Note: the PDK is modified. The flow below ran on ASAP7 with modified .lib files, in which the cells' delays, pin capacitances and power were randomly rescaled. The results are therefore not those of the original ASAP7. The other PDK files (.lef, .gds, wire RC) are unchanged.

===== src/rtl/shuffle_pkg.sv =====
// shuffle_pkg: shared types, constants and the permutation check for shuffle_ctrl.
package shuffle_pkg;

    typedef enum logic [2:0] {IDLE, INIT, DRAW, SWAP, CHECK, DONE} state_t;

    localparam logic [15:0] LFSR_MASK = 16'hB400;
    localparam int N_ENTRIES = 8;
    localparam int IDX_W = 3;
    localparam int VAL_W = 4;

    // True when no entry has its top bit set and every index 0..7 appears once.
    function automatic logic perm_valid(input logic [N_ENTRIES*VAL_W-1:0] r);
        logic [N_ENTRIES-1:0] seen;
        logic bad;
        seen = '0;
        bad = 1'b0;
        for (int k = 0; k < N_ENTRIES; k++) begin
            bad |= r[VAL_W*k+IDX_W];
            seen |= N_ENTRIES'(1) << r[VAL_W*k +: IDX_W];
        end
        return !bad && (&seen);
    endfunction

endpackage


===== src/rtl/lfsr16.sv =====
// lfsr16: 16-bit Galois LFSR (x^16+x^14+x^13+x^11+1), shifting right, with load.
module lfsr16 import shuffle_pkg::*; #(
    parameter logic [15:0] SEED = 16'hACE1,
    parameter int QW = 16
) (
    input  logic          clk,
    input  logic          rst_n,
    input  logic          en,
    input  logic          load,
    input  logic [15:0]   load_val,
    output logic [QW-1:0] q
);
    logic [15:0] s;

    always_ff @(posedge clk or negedge rst_n)
        if (!rst_n) s <= SEED;
        else if (load) s <= load_val;
        else if (en) s <= (s >> 1) ^ (s[0] ? LFSR_MASK : 16'h0);

    assign q = s[QW-1:0];
endmodule


===== src/rtl/shuffle_ctrl.sv =====
// shuffle_ctrl: drives a Fisher-Yates shuffle of the 8-entry permutation file
// using LFSR rejection sampling, then verifies the result is still a permutation.
module shuffle_ctrl import shuffle_pkg::*; #(
    parameter logic [15:0] SEED = 16'hACE1,
    parameter int MAX_RETRY = 4
) (
    input  logic             clk,
    input  logic             rst_n,
    input  logic             start,
    input  logic             seed_load,
    input  logic [15:0]      seed_in,
    input  logic [31:0]      r_in,
    output logic             init,
    output logic             swapxy,
    output logic [IDX_W-1:0] x,
    output logic [IDX_W-1:0] y,
    output logic             busy,
    output logic             done,
    output logic             perm_ok
);
    state_t state, state_n;
    logic [IDX_W-1:0] i, cand;
    logic [3:0] retry;
    logic accept, give_up;

    lfsr16 #(.SEED(SEED), .QW(IDX_W)) u_lfsr (
        .clk      (clk),
        .rst_n    (rst_n),
        .en       (state == DRAW),
        .load     (state == IDLE && seed_load),
        .load_val (seed_in == 16'h0 ? SEED : seed_in),
        .q        (cand)
    );

    assign accept  = cand <= i;
    assign give_up = retry == 4'(MAX_RETRY - 1);

    always_comb begin
        state_n = state;
        case (state)
            IDLE:    state_n = start ? INIT : IDLE;
            INIT:    state_n = DRAW;
            DRAW:    state_n = (accept || give_up) ? SWAP : DRAW;
            SWAP:    state_n = (i == 3'd1) ? CHECK : DRAW;
            CHECK:   state_n = DONE;
            DONE:    state_n = IDLE;
            default: state_n = IDLE;
        endcase
    end

    assign init   = state == INIT;
    assign swapxy = state == SWAP;
    assign busy   = state != IDLE;
    assign done   = state == DONE;

    always_ff @(posedge clk or negedge rst_n) begin
        if (!rst_n) begin
            state   <= IDLE;
            i       <= '0;
            retry   <= '0;
            x       <= '0;
            y       <= '0;
            perm_ok <= 1'b0;
        end else begin
            state <= state_n;
            if (state == IDLE && start) perm_ok <= 1'b0;
            if (state == INIT) begin
                i     <= 3'd7;
                retry <= '0;
            end
            // An exhausted retry budget falls back to a harmless self-swap.
            if (state == DRAW) begin
                if (accept || give_up) begin
                    x     <= i;
                    y     <= accept ? cand : i;
                    retry <= '0;
                end else begin
                    retry <= retry + 4'd1;
                end
            end
            if (state == SWAP && i != 3'd1) i <= i - 3'd1;
            if (state == CHECK) perm_ok <= perm_valid(r_in);
        end
    end
endmodule

===== config.mk =====
export PLATFORM = asap7
export DESIGN_NAME = shuffle_ctrl
export DESIGN_NICKNAME = d
export VERILOG_FILES = /design/src/rtl/shuffle_pkg.sv /design/src/rtl/lfsr16.sv /design/src/rtl/shuffle_ctrl.sv
export SDC_FILE = /design/constraint.sdc
export NUM_CORES = 1
export LEC_CHECK = 0
export BUFFER_PORTS_ARGS = -buffer_cell BUFx3_ASAP7_75t_R
export CORE_MARGIN = 1
export CORE_UTILIZATION = 60
export CORNER = WC
export CTS_CLUSTER_SIZE = 14
export DETAILED_ROUTE_END_ITERATION = 10
export GPL_TIMING_DRIVEN = 0
export PLACE_DENSITY = 0.95
export SYNTH_ARGS = -nofsm -noshare
export SYNTH_HDL_FRONTEND = slang
export SYNTH_HIERARCHICAL = 1
export SYNTH_MINIMUM_KEEP_SIZE = 0
export SYNTH_SLANG_ARGS = --single-unit
export WC_NLDM_LIB_FILES = /design/modified/asap7sc7p5t_AO_RVT_SS_nldm_211120.lib /design/modified/asap7sc7p5t_INVBUF_RVT_SS_nldm_220122.lib /design/modified/asap7sc7p5t_OA_RVT_SS_nldm_211120.lib /design/modified/asap7sc7p5t_SIMPLE_RVT_SS_nldm_211120.lib /design/modified/asap7sc7p5t_SEQ_RVT_SS_nldm_220123.lib

===== constraint.sdc =====
# times in ps, capacitances in fF
create_clock -name clk -period 790 [get_ports clk]
set_clock_uncertainty 10 [all_clocks]
set_input_delay 39.5 -clock clk [delete_from_list [all_inputs] [get_ports clk]]
set_output_delay 39.5 -clock clk [all_outputs]
set_load 1 [all_outputs]

===== asap7_excerpts/config.mk =====
# Some lines of asap7/config.mk
# A value set with ?= is a default, which the design's own settings replace.
export DONT_USE_CELLS          = *x1p*_ASAP7* *xp*_ASAP7*
export DONT_USE_CELLS          += SDF* ICG*
export IO_PLACER_H             ?= M4
export IO_PLACER_V             ?= M5
export PLACE_DENSITY ?= 0.60
export MIN_ROUTING_LAYER       ?= M2
export MIN_CLK_ROUTING_LAYER   ?= M4
export MAX_ROUTING_LAYER       ?= M7

===== asap7_excerpts/tech.lef =====
# Some lines of asap7/lef/asap7_tech_1x_201209.lef
LAYER M2
  TYPE ROUTING ;
  DIRECTION HORIZONTAL ;
  WIDTH 0.018 ;
  PITCH 0.045 0.036 ;
END M2
LAYER M3
  TYPE ROUTING ;
  DIRECTION VERTICAL ;
  PITCH 0.036 ;
  WIDTH 0.018 ;
END M3
LAYER M4
  TYPE ROUTING ;
  DIRECTION HORIZONTAL ;
  PITCH 0.048 ;
  WIDTH 0.024 ;
END M4
LAYER M5
  TYPE ROUTING ;
  DIRECTION VERTICAL ;
  PITCH 0.048 ;
  WIDTH 0.024 ;
END M5
LAYER M6
  TYPE ROUTING ;
  DIRECTION HORIZONTAL ;
  PITCH 0.064 ;
  WIDTH 0.032 ;
END M6
LAYER M7
  TYPE ROUTING ;
  DIRECTION VERTICAL ;
  PITCH 0.064 ;
  WIDTH 0.032 ;
  TYPE ROUTING ;
  DIRECTION VERTICAL ;
END M7
# Some lines of asap7/lef/asap7sc7p5t_28_R_1x_220121a.lef
SITE asap7sc7p5t
  CLASS CORE ;
  SIZE 0.054 BY 0.270 ;
END asap7sc7p5t

===== asap7_excerpts/setRC.tcl =====
# Some lines of asap7/setRC.tcl
# Resistance in kohm and capacitance in fF, per um of wire. Final timing uses extracted values instead.
set_layer_rc -layer M2 -resistance 4.62311E-02 -capacitance 1.84542E-01
set_layer_rc -layer M3 -resistance 3.63251E-02 -capacitance 1.53955E-01
set_layer_rc -layer M4 -resistance 2.03083E-02 -capacitance 1.89434E-01
set_layer_rc -layer M5 -resistance 1.93005E-02 -capacitance 1.71593E-01
set_layer_rc -layer M6 -resistance 1.18619E-02 -capacitance 1.76146E-01
set_layer_rc -layer M7 -resistance 1.25311E-02 -capacitance 1.47030E-01
set_wire_rc -signal -resistance 3.23151E-02 -capacitance 1.73323E-01
set_wire_rc -clock -resistance 5.13971E-02 -capacitance 1.44549E-01

===== asap7_excerpts/modified/cells.lib =====
/* modified .lib: these are not the original PDK's values */
/* An excerpt, not the whole library; the values are the modified ones that the flow read. It holds,
   for a selection of cell families, the type with the most total area after synthesis of the first
   run. It also covers part of the worst setup path after layout of the first run. Some of that
   path's arcs have their delay table, with only the index points near the path's slews and loads.
   Where several tables fit an arc's edges, the slowest sets its delay; tables that set no delay on
   this path are left out. Further tables are examples, with their first few index points only.
   Units and nominal conditions, the same in each file, are given once. Everything else is left out.
   */
/* /design/modified/asap7sc7p5t_AO_RVT_SS_nldm_211120.lib (modified) */
library (asap7sc7p5t_AO_RVT_SS_nldm_211120) {
  delay_model : table_lookup;
  capacitive_load_unit (1,ff);
  leakage_power_unit : "1pW";
  time_unit : "1ps";
  voltage_unit : "1V";
  nom_voltage : 0.63;
  lu_table_template (delay_template_7x7_x1) {
    variable_1 : input_net_transition;
    variable_2 : total_output_net_capacitance;
  }
  cell (AO21x2_ASAP7_75t_R) {
    area : 0.10206;
    leakage_power () {
      value : 1589.98;
    }
    pin (Y) {
      direction : output;
      function : "(A1 * A2) + (B)";
      max_capacitance : 92.16;
    }
    pin (A1) {
      direction : input;
      capacitance : 0.44286;
    }
    pin (A2) {
      direction : input;
      capacitance : 0.45553;
    }
    pin (B) {
      direction : input;
      capacitance : 0.456048;
    }
  }
  cell (AO22x2_ASAP7_75t_R) {
    area : 0.1458;
    pin (Y) {
      direction : output;
      function : "(A1 * A2) + (B1 * B2)";
      max_capacitance : 92.16;
      timing () {
        related_pin : "B2";
        timing_sense : positive_unate;
        timing_type : combinational;
        when : "(!A1 * A2 * B1)";
        cell_rise (delay_template_7x7_x1) {
          index_1 ("20, 40");
          index_2 ("1.44, 2.88");
          values ( \
            "46.4992, 54.2478", \
            "54.9045, 62.6555" \
          );
        }
      }
    }
    pin (A1) {
      direction : input;
      capacitance : 0.404917;
    }
    pin (A2) {
      direction : input;
      capacitance : 0.444438;
    }
    pin (B1) {
      direction : input;
      capacitance : 0.433713;
    }
    pin (B2) {
      direction : input;
      capacitance : 0.467419;
    }
  }
  cell (AOI21x1_ASAP7_75t_R) {
    area : 0.11664;
    pin (Y) {
      direction : output;
      function : "(!A1 * !B) + (!A2 * !B)";
      max_capacitance : 23.04;
      timing () {
        related_pin : "A2";
        timing_sense : negative_unate;
        timing_type : combinational;
        cell_rise (delay_template_7x7_x1) {
          index_1 ("10, 20, 40");
          index_2 ("0.36, 0.72");
          values ( \
            "18.2188, 21.293", \
            "21.5154, 24.657", \
            "26.1493, 29.9232" \
          );
        }
      }
    }
    pin (A1) {
      direction : input;
      capacitance : 0.885327;
    }
    pin (A2) {
      direction : input;
      capacitance : 0.761403;
    }
    pin (B) {
      direction : input;
      capacitance : 0.917061;
    }
  }
}
/* /design/modified/asap7sc7p5t_INVBUF_RVT_SS_nldm_220122.lib (modified) */
library (asap7sc7p5t_INVBUF_RVT_SS_nldm_211120) {
  lu_table_template (delay_template_7x7_x1) {
    variable_1 : input_net_transition;
    variable_2 : total_output_net_capacitance;
  }
  power_lut_template (power_template_7x7_x1) {
    variable_1 : input_transition_time;
    variable_2 : total_output_net_capacitance;
  }
  cell (BUFx2_ASAP7_75t_R) {
    area : 0.0729;
    leakage_power () {
      value : 1867.04;
    }
    pin (Y) {
      direction : output;
      function : "A";
      max_capacitance : 92.16;
    }
    pin (A) {
      direction : input;
      capacitance : 0.43559;
    }
  }
  cell (BUFx6f_ASAP7_75t_R) {
    area : 0.1458;
    pin (Y) {
      direction : output;
      function : "A";
      max_capacitance : 184.32;
      timing () {
        related_pin : "A";
        timing_sense : positive_unate;
        timing_type : combinational;
        cell_rise (delay_template_7x7_x1) {
          index_1 ("20, 40");
          index_2 ("5.76, 11.52");
          values ( \
            "25.3695, 31.0336", \
            "30.9499, 36.6955" \
          );
        }
      }
    }
    pin (A) {
      direction : input;
      capacitance : 0.962546;
    }
  }
  cell (INVx1_ASAP7_75t_R) {
    area : 0.04374;
    leakage_power () {
      value : 346.507;
    }
    pin (Y) {
      direction : output;
      function : "!A";
      max_capacitance : 46.08;
      internal_power () {
        related_pin : "A";
        rise_power (power_template_7x7_x1) {
          index_1 ("5, 10, 20");
          index_2 ("0.72, 1.44");
          values ( \
            "0.07095, 0.0720453", \
            "0.0689218, 0.070483", \
            "0.0665979, 0.0676772" \
          );
        }
      }
    }
    pin (A) {
      direction : input;
      capacitance : 0.561403;
    }
  }
  cell (INVx2_ASAP7_75t_R) {
    area : 0.05832;
    pin (Y) {
      direction : output;
      function : "!A";
      max_capacitance : 92.16;
      timing () {
        related_pin : "A";
        timing_sense : negative_unate;
        timing_type : combinational;
        cell_fall (delay_template_7x7_x1) {
          index_1 ("10, 20, 40, 80, 160, 320");
          index_2 ("1.44, 2.88, 5.76");
          values ( \
            "11.1668, 15.3408, 23.6476", \
            "14.9494, 19.8192, 28.0972", \
            "20.163, 26.9425, 37.1819", \
            "27.2186, 36.8525, 51.1017", \
            "36.6284, 49.8998, 69.9329", \
            "49.0456, 67.86, 95.854" \
          );
        }
      }
    }
    pin (A) {
      direction : input;
      capacitance : 1.07608;
    }
  }
  cell (INVx6_ASAP7_75t_R) {
    area : 0.11664;
    pin (Y) {
      direction : output;
      function : "!A";
      max_capacitance : 368.64;
      timing () {
        related_pin : "A";
        timing_sense : negative_unate;
        timing_type : combinational;
        cell_rise (delay_template_7x7_x1) {
          index_1 ("40, 80, 160");
          index_2 ("5.76, 11.52");
          values ( \
            "25.8237, 35.4405", \
            "34.0659, 47.6563", \
            "44.9408, 63.6851" \
          );
        }
      }
    }
    pin (A) {
      direction : input;
      capacitance : 3.13495;
    }
  }
}
/* /design/modified/asap7sc7p5t_OA_RVT_SS_nldm_211120.lib (modified) */
library (asap7sc7p5t_OA_RVT_SS_nldm_211120) {
  lu_table_template (delay_template_7x7_x1) {
    variable_1 : input_net_transition;
    variable_2 : total_output_net_capacitance;
  }
  cell (OA211x2_ASAP7_75t_R) {
    area : 0.11664;
    leakage_power () {
      value : 1661.09;
    }
    pin (Y) {
      direction : output;
      function : "(A1 * B * C) + (A2 * B * C)";
      max_capacitance : 92.16;
      timing () {
        related_pin : "A1";
        timing_sense : positive_unate;
        timing_type : combinational;
        cell_rise (delay_template_7x7_x1) {
          index_1 ("5, 10, 20");
          index_2 ("1.44, 2.88, 5.76");
          values ( \
            "32.9155, 38.5918, 48.0935", \
            "34.1226, 39.785, 49.2982", \
            "36.6989, 42.3779, 51.8744" \
          );
        }
      }
    }
    pin (A1) {
      direction : input;
      capacitance : 0.398216;
    }
    pin (A2) {
      direction : input;
      capacitance : 0.423635;
    }
    pin (B) {
      direction : input;
      capacitance : 0.321149;
    }
    pin (C) {
      direction : input;
      capacitance : 0.330137;
    }
  }
}
/* /design/modified/asap7sc7p5t_SIMPLE_RVT_SS_nldm_211120.lib (modified) */
library (asap7sc7p5t_SIMPLE_RVT_SS_nldm_211120) {
  lu_table_template (delay_template_7x7_x1) {
    variable_1 : input_net_transition;
    variable_2 : total_output_net_capacitance;
  }
  power_lut_template (power_template_7x7_x1) {
    variable_1 : input_transition_time;
    variable_2 : total_output_net_capacitance;
  }
  cell (AND3x1_ASAP7_75t_R) {
    area : 0.08748;
    leakage_power () {
      value : 874.524;
    }
    pin (Y) {
      direction : output;
      function : "(A * B * C)";
      max_capacitance : 46.08;
      timing () {
        related_pin : "A";
        timing_sense : positive_unate;
        timing_type : combinational;
        cell_rise (delay_template_7x7_x1) {
          index_1 ("5, 10, 20");
          index_2 ("0.72, 1.44, 2.88");
          values ( \
            "35.5993, 42.0753, 53.3103", \
            "36.9431, 43.3809, 54.648", \
            "40.0233, 46.4801, 57.7392" \
          );
        }
      }
    }
    pin (A) {
      direction : input;
      capacitance : 0.647428;
    }
    pin (B) {
      direction : input;
      capacitance : 0.603137;
    }
    pin (C) {
      direction : input;
      capacitance : 0.602205;
    }
  }
  cell (NAND2x1_ASAP7_75t_R) {
    area : 0.08748;
    leakage_power () {
      value : 622.139;
    }
    pin (Y) {
      direction : output;
      function : "(!A) + (!B)";
      max_capacitance : 46.08;
      timing () {
        related_pin : "A";
        timing_sense : negative_unate;
        timing_type : combinational;
        cell_rise (delay_template_7x7_x1) {
          index_1 ("5, 10");
          index_2 ("0.72, 1.44");
          values ( \
            "14.6433, 19.2865", \
            "16.2518, 20.9348" \
          );
        }
      }
      internal_power () {
        related_pin : "B";
        rise_power (power_template_7x7_x1) {
          index_1 ("5, 10, 20");
          index_2 ("0.72, 1.44");
          values ( \
            "0.131609, 0.135725", \
            "0.126204, 0.131358", \
            "0.122006, 0.124787" \
          );
        }
      }
    }
    pin (A) {
      direction : input;
      capacitance : 0.934148;
    }
    pin (B) {
      direction : input;
      capacitance : 0.933688;
    }
  }
  cell (NOR2x1_ASAP7_75t_R) {
    area : 0.08748;
    leakage_power () {
      value : 1352.53;
    }
    pin (Y) {
      direction : output;
      function : "(!A * !B)";
      max_capacitance : 46.08;
      timing () {
        related_pin : "A";
        timing_sense : negative_unate;
        timing_type : combinational;
        cell_rise (delay_template_7x7_x1) {
          index_1 ("5, 10, 20");
          index_2 ("0.72, 1.44, 2.88");
          values ( \
            "16.7336, 22.3138, 33.3522", \
            "18.6922, 24.3137, 35.3975", \
            "22.0826, 27.7462, 38.8974" \
          );
        }
      }
    }
    pin (A) {
      direction : input;
      capacitance : 0.893195;
    }
    pin (B) {
      direction : input;
      capacitance : 0.907871;
    }
  }
  cell (OR3x2_ASAP7_75t_R) {
    area : 0.10206;
    pin (Y) {
      direction : output;
      function : "(A) + (B) + (C)";
      max_capacitance : 92.16;
      timing () {
        related_pin : "A";
        timing_sense : positive_unate;
        timing_type : combinational;
        cell_fall (delay_template_7x7_x1) {
          index_1 ("20, 40, 80");
          index_2 ("1.44, 2.88, 5.76");
          values ( \
            "65.4286, 73.2095, 85.4838", \
            "71.6861, 79.4534, 91.7174", \
            "85.3028, 93.0956, 105.323" \
          );
        }
      }
    }
    pin (A) {
      direction : input;
      capacitance : 0.500263;
    }
    pin (B) {
      direction : input;
      capacitance : 0.462972;
    }
    pin (C) {
      direction : input;
      capacitance : 0.489849;
    }
  }
  cell (OR4x1_ASAP7_75t_R) {
    area : 0.10206;
    leakage_power () {
      value : 991.632;
    }
    pin (Y) {
      direction : output;
      function : "(A) + (B) + (C) + (D)";
      max_capacitance : 46.08;
    }
    pin (A) {
      direction : input;
      capacitance : 0.504129;
    }
    pin (B) {
      direction : input;
      capacitance : 0.463991;
    }
    pin (C) {
      direction : input;
      capacitance : 0.460326;
    }
    pin (D) {
      direction : input;
      capacitance : 0.477701;
    }
  }
  cell (TIEHIx1_ASAP7_75t_R) {
    area : 0.04374;
    leakage_power () {
      value : 1.00438;
    }
    pin (H) {
      direction : output;
      function : "1";
    }
  }
  cell (XNOR2x1_ASAP7_75t_R) {
    area : 0.17496;
    leakage_power () {
      value : 3090.98;
    }
    pin (Y) {
      direction : output;
      function : "(A * B) + (!A * !B)";
      max_capacitance : 46.08;
      timing () {
        related_pin : "A";
        timing_sense : positive_unate;
        timing_type : combinational;
        when : "B";
        cell_rise (delay_template_7x7_x1) {
          index_1 ("5, 10, 20");
          index_2 ("0.72, 1.44, 2.88");
          values ( \
            "36.4677, 40.8617, 48.0639", \
            "38.3214, 42.6135, 50.0794", \
            "42.7572, 46.891, 54.1819" \
          );
        }
      }
    }
    pin (A) {
      direction : input;
      capacitance : 1.64386;
    }
    pin (B) {
      direction : input;
      capacitance : 1.65427;
    }
  }
}
/* /design/modified/asap7sc7p5t_SEQ_RVT_SS_nldm_220123.lib (modified) */
library (asap7sc7p5t_SEQ_RVT_SS_nldm_220123) {
  lu_table_template (delay_template_7x7) {
    variable_1 : input_net_transition;
    variable_2 : total_output_net_capacitance;
  }
  power_lut_template (passive_power_template_7x1) {
    variable_1 : input_transition_time;
  }
  cell (DFFASRHQNx1_ASAP7_75t_R) {
    area : 0.37908;
    leakage_power () {
      value : 2522.77;
    }
    pin (QN) {
      direction : output;
      function : "IQN";
      max_capacitance : 46.08;
      timing () {
        related_pin : "CLK";
        timing_sense : non_unate;
        timing_type : rising_edge;
        cell_rise (delay_template_7x7) {
          index_1 ("40, 80, 160");
          index_2 ("2.88, 5.76, 11.52");
          values ( \
            "151.143, 181.947, 235.566", \
            "166.188, 196.992, 250.597", \
            "187.455, 218.239, 271.843" \
          );
        }
      }
    }
    pin (CLK) {
      direction : input;
      capacitance : 0.460021;
      internal_power () {
        when : "(!D * !RESETN * !SETN * !QN)";
        rise_power (passive_power_template_7x1) {
          index_1 ("5, 10, 20");
          values ( \
            "0.129483, 0.128525, 0.127006" \
          );
        }
      }
    }
    pin (D) {
      direction : input;
      capacitance : 0.55948;
    }
    pin (RESETN) {
      direction : input;
      capacitance : 0.746267;
    }
    pin (SETN) {
      direction : input;
      capacitance : 1.08799;
    }
    ff (IQN,IQNN) {
      clear : "!SETN";
      clocked_on : "CLK";
      next_state : "!D";
      preset : "!RESETN";
    }
  }
}

Results with the modified .lib:
# Word level (Yosys, flattened, before mapping)
# Cells that the tools add are included.
[op_classes] add_sub_neg=2 mul=0 n_div=0 n_lt_le_gt_ge=1 eq_ne=8 shifts=8 mux=16 n_bitwise=15 reduce_logical=15
[ops] operator="2-to-1 mux 16 bit" n=4
[ops] operator="<< shifter 1 x 3 -> 8 bit, first input constant" n=8
[ops] operator="OR 8 bit" n=7
[ops] operator="logical NOT 16 bit" n=1
[ops] operator="XOR 15 x 16 -> 16 bit" n=1
[ops] operator="case mux 3 bit (5 select lines)" n=1
[ops] operator="2-to-1 mux 3 bit" n=4
[ops] operator="2-to-1 mux 4 bit" n=3
[ops] operator="AND reduction 8 bit" n=1
[ops] operator="nonzero test 2 bit" n=4
[ops] operator="OR 1 bit" n=7
[ops] operator="equality test 3 x 1 -> 1 bit, second input constant" n=2
[ops] operator="equality test 3 x 2 -> 1 bit, second input constant" n=2
[ops] operator="equality test 3 bit, second input constant" n=2
[ops] operator="adder 4 x 1 -> 4 bit, second input constant" n=1
[ops] operator="equality test 4 x 2 -> 1 bit, second input constant" n=1
[ops] operator="logical AND 1 bit" n=4
[ops] operator="2-to-1 mux 1 bit" n=4
[ops] operator="less-or-equal comparator 3 bit" n=1
[ops] operator="logical NOT 3 bit" n=1
[ops] operator="inequality test 3 x 1 -> 1 bit, second input constant" n=1
[ops] operator="nonzero test 3 bit" n=1
[ops] operator="subtractor 3 x 1 -> 3 bit, second input constant" n=1
[ops] operator="AND reduction 2 bit" n=1
[ops] operator="2 further kinds" n=2
[word_totals] ff_bits=33 latch_bits=0 ramBits=0 rom_bits=0 inputBits=52 wordCells=72 n_memories=0

# Longest topological paths before layout
# Gate-level depths: netlist of the first run.
[logic_depth] ltp_word=11 ltp_mapped=9 depth_no_buf=6

# Hierarchy
# The synthesis of the first run kept the hierarchy.
[modules_own_cells] module="shuffle_ctrl" n_inst=1 cells_each=204 area_each_um2=23.882 seq_area_each_um2=6.444
[modules_own_cells] module="lfsr16" n_inst=1 cells_each=93 area_each_um2=13.559 seq_area_each_um2=6.065

# Worst setup path after synthesis of the first run
# OpenSTA, ideal clock, no wires.
[synth_path] kind="reg-to-reg" startpoint="reg state[0]" endpoint="reg y[2]" setup_ps=48.9 arrival_ps=419.0 required_time_ps=731.1 slack_ps=312.1 path_stages_with_launch=8 n_path_buf=1 synth_period_minus_slack_ps=477.9 cell_sequence="DFFASRHQNx1 INVx2 OR3x2 INVx6 OA21x2 BUFx6f AND3x1 AO21x2"
[synth_between] elab_chain_cells=2
[synth_lines] element="start, declared" line_no="shuffle_ctrl.sv:21" source="state_t state, state_n;"
[synth_lines] element="start signal, assigned" line_no="shuffle_ctrl.sv:65" source="state <= state_n;"
[synth_lines] element="equality test 3 x 2 -> 1 bit" line_no="shuffle_ctrl.sv:72" source="if (state == DRAW) begin"
[synth_lines] element="AND reduction 2 bit (no line)"
[synth_lines] element="end signal, assigned" line_no="shuffle_ctrl.sv:75" source="y <= accept ? cand : i;"
[synth_lines] element="end, declared" line_no="shuffle_ctrl.sv:16" source="output logic [IDX_W-1:0] y,"
# Every way passes these cells.
# A chain may end at the register's enable or synchronous reset.

# Worst setup path in the final report of the first run
[layout_path] startpoint="reg state[0]" endpoint="reg u_lfsr.s[13]"
[layout_between] elab_chain_cells=3 word_cells_on_any_way=5 classes_between="eq/ne (1); mux (1); reduce/logical (3)"
[layout_lines] element="logical NOT 3 bit" line_no="shuffle_ctrl.sv:30" source=".load (state == IDLE && seed_load),"
[layout_lines] element="logical AND 1 bit" line_no="shuffle_ctrl.sv:30"
[layout_lines] element="2-to-1 mux 16 bit or nonzero test 2 bit (tied branches)"
[layout_lines] element="end signal, assigned" line_no="lfsr16.sv:17" source="else if (load) s <= load_val;"
[layout_lines] element="end signal, assigned" line_no="lfsr16.sv:18" source="else if (en) s <= (s >> 1) ^ (s[0] ? LFSR_MASK : 16'h0);"
[layout_lines] element="end, declared" line_no="lfsr16.sv:13" source="logic [15:0] s;"
# Several ways; a longest one is shown, not always the timed one.

# Cells and area after synthesis of the first run, for the excerpt's cell types
[synth_cell_usage] cell="DFFASRHQNx1" n=33 total_area_um2=12.510
[synth_cell_usage] cell="NAND2x1" n=27 total_area_um2=2.362
[synth_cell_usage] cell="INVx1" n=53 total_area_um2=2.318
[synth_cell_usage] cell="OA211x2" n=17 total_area_um2=1.983
[synth_cell_usage] cell="AO21x2" n=16 total_area_um2=1.633
[synth_cell_usage] cell="AND3x1" n=11 total_area_um2=0.962
[synth_cell_usage] cell="OR4x1" n=8 total_area_um2=0.816
[synth_cell_usage] cell="NOR2x1" n=9 total_area_um2=0.787
[synth_cell_usage] cell="BUFx2" n=9 total_area_um2=0.656
[synth_cell_usage] cell="AOI21x1" n=5 total_area_um2=0.583
[synth_cell_usage] cell="XNOR2x1" n=3 total_area_um2=0.525
[synth_cell_usage] cell="AO22x2" n=3 total_area_um2=0.437
[synth_cell_usage] cell="BUFx6f" n=3 total_area_um2=0.437
[synth_cell_usage] cell="INVx2" n=5 total_area_um2=0.292
[synth_cell_usage] cell="INVx6" n=1 total_area_um2=0.117
[synth_cell_usage] cell="OR3x2" n=1 total_area_um2=0.102
[synth_cell_usage] cell="TIEHIx1" n=2 total_area_um2=0.087
[synth_cell_usage] cell="other types (23)" n=91 total_area_um2=10.833
[synth_cell_usage] cell="all cells" n=297 total_area_um2=37.441

# Worst setup path after layout of the first run, arc by arc
# Loads are pin plus wire capacitance. Wire resistance can move a delay away from a plain table lookup.
[layout_path_start] kind="reg-to-reg" launch_clock_arrival_ps=63.1
[layout_path_arcs] cell="DFFASRHQNx1" pins="CLK->QN" edge_in_out="rise->rise" wire_delay_in_ps=0.0 input_transition_ps=44.5 load_fF=3.55 cell_delay_ps=159.9
[layout_path_arcs] cell="INVx2" pins="A->Y" edge_in_out="rise->fall" wire_delay_in_ps=0.2 input_transition_ps=100.1 load_fF=4.69 cell_delay_ps=49.7
[layout_path_arcs] cell="OR3x2" pins="A->Y" edge_in_out="fall->fall" wire_delay_in_ps=0.4 input_transition_ps=58.5 load_fF=4.38 cell_delay_ps=92.0
[layout_path_arcs] cell="INVx6" pins="A->Y" edge_in_out="fall->rise" wire_delay_in_ps=0.3 input_transition_ps=48.2 load_fF=7.29 cell_delay_ps=30.1
[layout_path_arcs] cell="BUFx6f" pins="A->Y" edge_in_out="rise->rise" wire_delay_in_ps=0.6 input_transition_ps=36.7 load_fF=7.76 cell_delay_ps=31.6
[layout_path_arcs] cell="INVx2" pins="A->Y" edge_in_out="rise->fall" wire_delay_in_ps=1.0 input_transition_ps=22.2 load_fF=2.69 cell_delay_ps=19.8
[layout_path_arcs] cell="AOI21x1" pins="A2->Y" edge_in_out="fall->rise" wire_delay_in_ps=0.2 input_transition_ps=21.8 load_fF=0.56 cell_delay_ps=23.7
[layout_path_arcs] cell="AO22x2" pins="B2->Y" edge_in_out="rise->rise" wire_delay_in_ps=0.0 input_transition_ps=39.4 load_fF=0.94 cell_delay_ps=51.9
[layout_capture] arrival_ps=524.6 required_time_ps=806.0 slack_ps=281.4

Results with the modified .lib:
==> out/metrics.cfg, run 1 <==
[global_routing]
grt_usage = 0.108
grt-ovfl-total = 0
grt_max_degree = 32
grt_pass1_wl_mm = 1.40
grt_pass1_vias = 3196

[synth]
synth_cell_types = 40
synthMostInstantiatedCell = INVx1
synth_top_area_cell = DFFASRHQNx1
synth_ff_type = DFFASRHQNx1
synthCells = 297
synth_common_cells = INVx1, DFFASRHQNx1, NAND2x1, OA211x2, AO21x2
synth_area_um2 = 37.4
yosys_warnings = 33
syn_area_per_cell_um2 = 0.126
ys_seq_elements = 33
seq_area_frac_synth = 0.334
synth_top_cell_area_share = 0.334
synth_area_leaders = DFFASRHQNx1, NAND2x1, INVx1
async_reset_ff_frac = 1.00

[routing]
wl_per_cell_um = 1.81
post-route-drc-count = 0
wl_um = 846
wl_m2_um = 242
drtPass1Iterations = 4
ant_nets = 0
vias = 3321
top_layer = M5
drtIter0Drc = 138
drt-vias-per-instance = 7.11
dr_wl_m4_um = 122
wl_m3_um = 432

[power_and_ir_drop]
finalPower_mw = 0.224
power.density_nw_per_um2 = 4720
vdd_drop_max_mv = 1.54
p_leak_nw = 384

[timing]
timing.setup.tns_ps = 0
rsz0062_at_grt = no
setup_viol_count_final = 0
fin_crit_ps = 509
finalHoldViolations = 0
slew_headroom = 0.383
post-route-period-util = 0.644
tightest_slew_ps = 197
drv_slew = 0
max_freq_mhz = 1970

[die]
ios = 63
core_um2 = 59.2
die-area_um2 = 98.0
initial_core_util = 0.633
rows = 28
die_h_um = 9.90
dieWidth_um = 9.90

[layout]
syn_to_final_growth_pct = 27.1
drive_gt1_frac = 0.477
nFillCells = 282
nNetsFinal = 463
diodes = 0

[min_path]
hold_end = state[0]$_DFF_PN0_
worst_hold_startpoint = start
hold_depth = 4
hold_class = in -> reg

[clocking]
clk_pin_slew_worst_paths_ps = 44
cts_tree = done
cts_setup_buffers = 0
htree_levels = 2
clk_latency_ps = 65
ctsResizeCount = 0
cts_max_path_buffers = 2
cts-root-buf = BUFx2
numCtsBuffers = 5
clock-sinks = 33
postCtsHoldBufs = 14

[setup_path]
crit_path_top_delay_cell = DFFASRHQNx1
reg2reg_slack_ps = 281
slowest_delay_ps = 160
crit_fanout = 10
reg2reg_depth = 7
start_kind = flop
crit_path_end_kind = flop
required_ps = 806
crit_top_cell = INVx2
arrival_ps = 525
worstPathCellList = INVx2 -> OR3x2 -> INVx6 -> BUFx6f -> INVx2 -> AOI21x1 -> AO22x2
worstReg2RegStart = state[0]$_DFF_PN0_
timing.rr.end = u_lfsr/s[13]$_DFFE_PN1P_
criticalPathCategory = reg -> reg

[run]
maxCapViolations = 0

[placement]
place.gp.congestion = 0.625
io_buffers = 62
place_hpwl_um = 657

[status]
status = finished clean

power breakdown:
part           switching [mW]  leakage (nW)  internal (mW)
sequential             0.0124          51.2         0.0399
combinational          0.0791           322         0.0711
clock                  0.0139          10.8        0.00750
registers in the layout, summed over array words and instances (netlist names):
register	count
u_lfsr/s	16
i	3
perm_ok	1
retry	4
x	3
state	3
y	3
worst max-delay path: cells and delay by family, from the launching register on:
kind,cells,cell delay [ps]
AND/OR/NAND/NOR,1,92
flip-flops,1,160
buffers and inverters,4,131
AO/OA/AOI/OAI,2,76
layer usage:
metal	track usage	up-vias
M7	0	-
M6	0	0
M5	0.0379	0
M4	0.0389	51
M3	0.229	292
M2	0.222	1727
M1	-	1251
per-stage QoR:
| stage | hold WS, ps | worst slack [ps] | instances | instance area, um2 | utilization |
|---|---|---|---|---|---|
| 2_1_floorplan | -29.6 | 312 | 328 | 38.8 | - |
| 3_3_place_gp | 39.8 | 296 | 446 | 45.9 | 0.775 |
| 3_5_place_dp | 40.9 | 290 | 446 | 45.9 | 0.775 |
| 4_1_cts | 5.40 | 281 | 467 | 47.6 | 0.804 |
| 5_1_grt | 5.86 | 268 | 467 | 47.6 | 0.804 |
| 6_report | 7.02 | 281 | 467 | 47.6 | 0.804 |
cells by family (layout without fill, tap and decap cells):
group	after synthesis	count (layout)	synth area share
buf+inv	80	163	0.134
other cells	2	33	0.00234
flops	33	33	0.334
xor+xnor	3	3	0.0140
compound gates	88	88	0.292
simple gates	91	91	0.224
placed cells by master (no fill, tap or decap), drive strengths merged, types with 2 or more instances in the layout:
master	n
XNOR2	3
OA211	17
AOI22	2
OA33	12
DFFASRHQN	33
INV	62
AOI21	5
OR2	9
NOR2	10
AO32	8
OR4	8
AO22	3
OR5	4
OA21	4
AO21	22
BUF	101
AO33	11
NAND2	27
TIEHI	33
AND4	4
AND3	11
AND2	10
OR3	7
worst max path at each step:
stage	from	depth (start not counted)	to
2_1_floorplan	state[0]$_DFF_PN0_	7	y[2]$_DFFE_PN0P_
3_3_place_gp	state[0]$_DFF_PN0_	7	u_lfsr/s[13]$_DFFE_PN1P_
3_5_place_dp	state[0]$_DFF_PN0_	7	y[2]$_DFFE_PN0P_
4_1_cts	state[0]$_DFF_PN0_	7	u_lfsr/s[13]$_DFFE_PN1P_
5_1_grt	state[0]$_DFF_PN0_	7	u_lfsr/s[13]$_DFFE_PN1P_
6_report	state[0]$_DFF_PN0_	7	u_lfsr/s[13]$_DFFE_PN1P_
final cells by class:
cell class              count  area [um2]  share of cell area
tie cells                  33        1.44              0.0303
flip-flops and latches     33        12.5               0.263
plain buffers              19        2.11              0.0444
inverters                  61        2.89              0.0607
clock inverters             1      0.0729             0.00153
multi-input cells         182        19.8               0.417
well taps                  56        1.63              0.0343
repair buffers             76        6.44               0.135
clock buffers               6       0.627              0.0132
No activity file was read; power rests on OpenSTA's default activity.
==> inputs of run 2 (changes only) <==
- ABC_AREA: unset -> 1
- CORE_UTILIZATION: 60 -> 52
- PLACE_DENSITY: 0.95 -> 0.91
- clock period: 790 -> 430 ps (I/O delays scaled with it)
Results with the modified .lib:
==> run 2 against run 1 <==
Net effect:
- the run now ends with negative setup slack unresolved
- core utilization down 9.7 points
- critical path type unchanged
- count of clock-buffer cells in the layout up 1
- clock power up 65%
- final cell count up 23%
- synthesized area up 15%
- synthesized cell count up 20%
- non-clock buffer count up 37
- flip-flop and latch count unchanged
- combinational power up 94%
- wire length up 15%
- largest power group unchanged
==> out/metrics.cfg, run 2 <==
[status]
status = finished, violations left
violations = negative setup slack

[global_routing]
grt_max_degree = 34
grt_pass1_vias = 3444
grt-ovfl-total = 0
grt_pass1_wl_mm = 1.50
grt_usage = 0.0923

[power_and_ir_drop]
vdd_drop_max_mv = 2.91
power.density_nw_per_um2 = 7330
finalPower_mw = 0.416
p_leak_nw = 482

[layout]
multi_input_area_um2 = 25.6
syn_to_final_growth_pct = 32.3
nFillCells = 362
layout_common_cells = BUFx3, NAND2x1, OAI21x1
final_cell_area_um2 = 56.8
nNetsFinal = 562
diodes = 0
stdcell_count = 576
seq_area_um2 = 12.5
largest-register = u_lfsr/s
biggestRegsByFlops = u_lfsr/s: 16 flops, retry: 4 flops
fin_util = 0.707
layout_commonest_cell = BUFx3
largest_register_ffs = 16
drive_gt1_frac = 0.357

[setup_path]
worstPathCellList = BUFx3 -> INVx1 -> BUFx3 -> AO22x2 -> OAI22x1 -> BUFx3 -> NOR2x1 -> NAND2x1 -> OAI22x1
crit_path_end_kind = flop
criticalPathCategory = reg -> reg
crit_fanout = 5
required_ps = 440
start_kind = flop
arrival_ps = 440
slowest_delay_ps = 127
crit_path_top_delay_cell = DFFASRHQNx1
path_delay_family = flip-flops
crit_top_cell = BUFx3
path_buf_inv = 4

[synth]
ys_seq_elements = 33
synth_cell_types = 32
synth_ff_type = DFFASRHQNx1
synth_top_cell_area_share = 0.291
synth_area_leaders = DFFASRHQNx1, OAI21x1, NAND2x1
synthMostInstantiatedCell = NAND2x1
yosys_warnings = 33
synth_common_cells = NAND2x1, OAI21x1, INVx1, DFFASRHQNx1, NOR2x1
async_reset_ff_frac = 1.00
syn_area_per_cell_um2 = 0.121
synthCells = 356
synth_top_area_cell = DFFASRHQNx1
seq_area_frac_synth = 0.291
synth_area_um2 = 42.9

[timing]
post-route-period-util = 1.00
setup_viol_count_final = 2
tightest_slew_ps = 215
drv_slew = 0
finalHoldViolations = 0
timing.final.ws_setup_ps = -0.511
max_freq_mhz = 2320
rsz0062_at_grt = yes
timing.setup.tns_ps = -0.988
hold_ws_ps = 1.95
slew_headroom = 0.328
fin_crit_ps = 431

[clocking]
htree_levels = 2
numCtsBuffers = 5
clock-sinks = 33
cts-root-buf = BUFx2
cts_tree = done
clk_latency_ps = 65
clk_pin_slew_worst_paths_ps = 44
cts_max_path_buffers = 2

[routing]
vias = 3616
drt-vias-per-instance = 6.28
wl_per_cell_um = 1.69
post-route-drc-count = 0
wl_um = 974
drtPass1Iterations = 4
drtIter0Drc = 44
ant_nets = 0

[run]
maxCapViolations = 0

[placement]
dp_cells = 510
place.gp.congestion = 0.567
place_area_um2 = 51.2
io_buffers = 57
place_hpwl_um = 679
dp_slack_ps = -30.2

[die]
die_h_um = 11.1
initial_core_util = 0.534
rows = 33
ios = 63
dieWidth_um = 11.1
die-area_um2 = 123
core_um2 = 80.4

[min_path]
hold_class = in -> reg

-- run 2: cell count changes after synthesis, moves of 8 or more --
cell,delta
OA211x2,-16
AO32x1,-8
AO33x2,-11
OAI22x1,+29
OA33x2,-12
NAND2x1,+38
OAI21x1,+55
NOR2x1,+23
AO21x2,-16
-- run 2: worst register-to-register path, stage by stage (launching register included) --
cell and delay, ps:
DFFASRHQNx1 127, BUFx3 34, INVx1 16, BUFx3 25, AO22x2 45, OAI22x1 21
BUFx3 32, NOR2x1 23, NAND2x1 30, OAI22x1 22
-- run 2: per-layer routing --
| metal | routed length, um | part of all wire | global-route usage |
|---|---|---|---|
| M7 | 0 | 0 | 0 |
| M6 | 0 | 0 | 0 |
| M5 | 50 | 0.051 | 0.0317 |
| M4 | 93 | 0.095 | 0.0233 |
| M3 | 537 | 0.55 | 0.210 |
| M2 | 292 | 0.30 | 0.180 |
-- run 2: final timing paths --
path / from / end / slack, ps / cells past startpoint
worst max-delay path: u_lfsr/s[1]$_DFFE_PN0P_ / retry[3]$_DFFE_PN0P_ / -0.5 / 9
worst max register to register: u_lfsr/s[1]$_DFFE_PN0P_ / retry[3]$_DFFE_PN0P_ / -0.5 / 9
min in group asynchronous: rst_n / u_lfsr/s[1]$_DFFE_PN0P_ / 8 / 4
max in group asynchronous: rst_n / u_lfsr/s[11]$_DFFE_PN1P_ / 266 / 4
worst min-delay path: r_in[10] / perm_ok$_DFFE_PN0P_ / 2 / 6
worst min register to register: x[2]$_DFFE_PN0P_ / x[2]$_DFFE_PN0P_ / 93 / 1
-- run 2: final cells by class --
| cell class | instances | area share |
|---|---|---|
| Buffer | 16 | 0.0308 |
| Tap cell | 66 | 0.0339 |
| Inverter | 65 | 0.0557 |
| Tie cell | 33 | 0.0254 |
| Sequential cell | 33 | 0.220 |
| Multi-Input combinational cell | 240 | 0.451 |
| Timing Repair Buffer | 116 | 0.173 |
| Clock buffer | 7 | 0.0108 |
-- run 2: what timing repair did --
item | in CTS | in global routing
setup endpoints to repair | 32 | 23
pin swaps | 1 | 4
hold buffers | 31 | 0
setup buffers | 11 | 17
gates resized for setup | 0 | 7
endpoints found under the hold margin | 47 | 0
-- run 2: cells by family (layout without fill, tap and decap cells) --
family                    after synthesis  after routing  share of synthesized area
buffers and inverters                  81            204                      0.111
DFF                                    33             33                      0.291
xor gates and xnor gates                3              3                     0.0112
and+or+nand+nor                       129            129                      0.279
other                                   2             33                    0.00204
AOI/OAI and AO/OA                     108            108                      0.306
-- run 2: report_power, final --
group          internal [mW]  switching [mW]  total [mW]
combinational          0.113           0.180       0.293
clock                 0.0123          0.0232      0.0354
sequential            0.0682          0.0194      0.0876
==> inputs of run 3 (changes only) <==
--- a/config.mk
+++ b/config.mk
@@ -8,4 +8,4 @@
 export ABC_AREA = 1
+export ABC_CLOCK_PERIOD_IN_PS = 430
 export BUFFER_PORTS_ARGS = -buffer_cell BUFx3_ASAP7_75t_R
-export CORE_MARGIN = 1
 export CORE_UTILIZATION = 52
--- a/constraint.sdc
+++ b/constraint.sdc
@@ -5,2 +5,2 @@
 set_output_delay 21.5 -clock clk [all_outputs]
-set_load 1 [all_outputs]
+set_load 10 [all_outputs]
Results with the modified .lib:
==> run 3 against run 2 <==
Net effect:
- highest routed layer unchanged
- core utilization up 0.091 points
- flip-flop and latch count is the same
- global-route usage unchanged
- register-to-register slack got worse by 4 ps
- critical path depth fell by 1
- the run still ends with negative setup slack unresolved
- largest cell class unchanged
- count of clock-buffer cells in the layout unchanged
==> out/metrics.cfg, run 3 (same netlist as run 2, synthesis figures left out) <==
[power_and_ir_drop]
power.density_nw_per_um2 = 7940
switchingPower_mw = 0.257
power.internal_mw = 0.195
seqPwrFrac = 0.195
sw_frac_of_total = 0.568
vdd_drop_max_mv = 3.59
p_leak_nw = 484
finalPower_mw = 0.452
power.share.clock = 0.078
power_frac_comb = 0.727

[routing]
drtIter0Drc = 33
drt-vias-per-instance = 6.32
post-route-drc-count = 0
ant_nets = 0
drtPass1Iterations = 2
wl_um = 999
vias = 3649
wl_per_cell_um = 1.73

[die]
core_um2 = 80.4
die_h_um = 11.1
dieWidth_um = 11.1
initial_core_util = 0.534
rows = 33
die-area_um2 = 123
ios = 63

[global_routing]
grt_max_degree = 34
grt_pass1_vias = 3444
grt_pass1_wl_mm = 1.50
grt-ovfl-total = 0
grt_usage = 0.0923

[setup_path]
required_ps = 439
start_kind = flop
arrival_ps = 443
crit_path_end_kind = flop
crit_fanout = 5
criticalPathCategory = reg -> reg

[timing]
rsz0062_at_grt = yes
post-route-period-util = 1.01
slew_headroom = 0.328
fin_crit_ps = 434
tightest_slew_ps = 215
timing.setup.tns_ps = -12.3
drv_slew = 0
finalHoldViolations = 0
max_freq_mhz = 2300
setup_viol_count_final = 4
timing.final.ws_setup_ps = -4.02

[layout]
largest_register_ffs = 16
drive_gt1_frac = 0.358
biggestRegsByFlops = u_lfsr/s: 16 flops, retry: 4 flops
fin_util = 0.708
diodes = 0
seq_area_um2 = 12.5
stdcell_count = 577
nNetsFinal = 563
layout_common_cells = BUFx3, NAND2x1, OAI21x1
layout_commonest_cell = BUFx3
nFillCells = 355
syn_to_final_growth_pct = 32.5
largest-register = u_lfsr/s
multi_input_area_um2 = 25.6

[clocking]
cts-root-buf = BUFx2
numCtsBuffers = 5
htree_levels = 2
cts_tree = done
clk_latency_ps = 64
cts_max_path_buffers = 2
clock-sinks = 33
clk_pin_slew_worst_paths_ps = 44

[status]
status = finished, violations left
violations = negative setup slack

[placement]
dp_slack_ps = -30.2
place_hpwl_um = 679
dp_cells = 510
io_buffers = 57
place.gp.congestion = 0.567

[run]
maxCapViolations = 0

[min_path]
hold_class = in -> reg

## run 3: area by class of cell
cell class,count,area share
plain buffers,16,0.0308
inverters,65,0.0554
tie cells,33,0.0254
clock buffers,7,0.0108
multi-input cells,240,0.450
repair buffers,117,0.174
well taps,66,0.0338
flip-flops and latches,33,0.220
## run 3: per-layer routing
metal	routed length, um	global-route usage	vias to the layer above
M7	0	0	-
M5	42	0.0317	0
M2	305	0.180	1947
M3	559	0.210	245
M4	92	0.0233	34
M1	-	-	1423
M6	0	0	0
## run 3: per-stage QoR
stage | hold WS, ps | area (um2)
finish | 2.68 | 56.9
global route | 1.84 | 56.9
CTS | 2.88 | 55.1
detailed placement | 22.6 | 51.2
global placement | 21.8 | 51.2
floorplan | -47.6 | 44.3
## run 3: path summary, 6_finish.rpt
| check | startpoint | to | slack (ps) | cells past startpoint |
|---|---|---|---|---|
| setup / recovery | u_lfsr/s[2]$_DFFE_PN0P_ | retry[2]$_DFFE_PN0P_ | -4 | 8 |
| hold / removal | r_in[10] | perm_ok$_DFFE_PN0P_ | 3 | 6 |
| setup reg to reg | u_lfsr/s[2]$_DFFE_PN0P_ | retry[2]$_DFFE_PN0P_ | -4 | 8 |
| hold reg to reg | x[2]$_DFFE_PN0P_ | x[2]$_DFFE_PN0P_ | 95 | 1 |
| max in group asynchronous | rst_n | u_lfsr/s[11]$_DFFE_PN1P_ | 265 | 4 |
| min in group asynchronous | rst_n | u_lfsr/s[3]$_DFFE_PN0P_ | 8 | 4 |
## run 3: repair_timing
item	4_1_cts	5_1_grt
setup buffers	11	18
pin swaps	1	6
endpoints found under the hold margin	47	0
hold buffers	31	0
gates resized for setup	0	6
setup endpoints to repair	32	24
## run 3: worst max-delay path, cell delays in order, from the launching register on
cell and delay (ps):
DFFASRHQNx1 146, INVx1 30, BUFx3 30, AO22x2 44, OAI22x1 20, BUFx3 33, NOR2x1 23, NAND2x1 30
OAI22x1 21
## run 3: power groups by stage
stage	logic (mW)	clock network (mW)	registers [mW]
after floorplan	0.227	0	0.0922
after global placement	0.262	0	0.0945
after detailed placement	0.268	0	0.0957
after CTS	0.286	0.0352	0.0896
after global routing	0.342	0.0377	0.0895
final	0.328	0.0352	0.0879
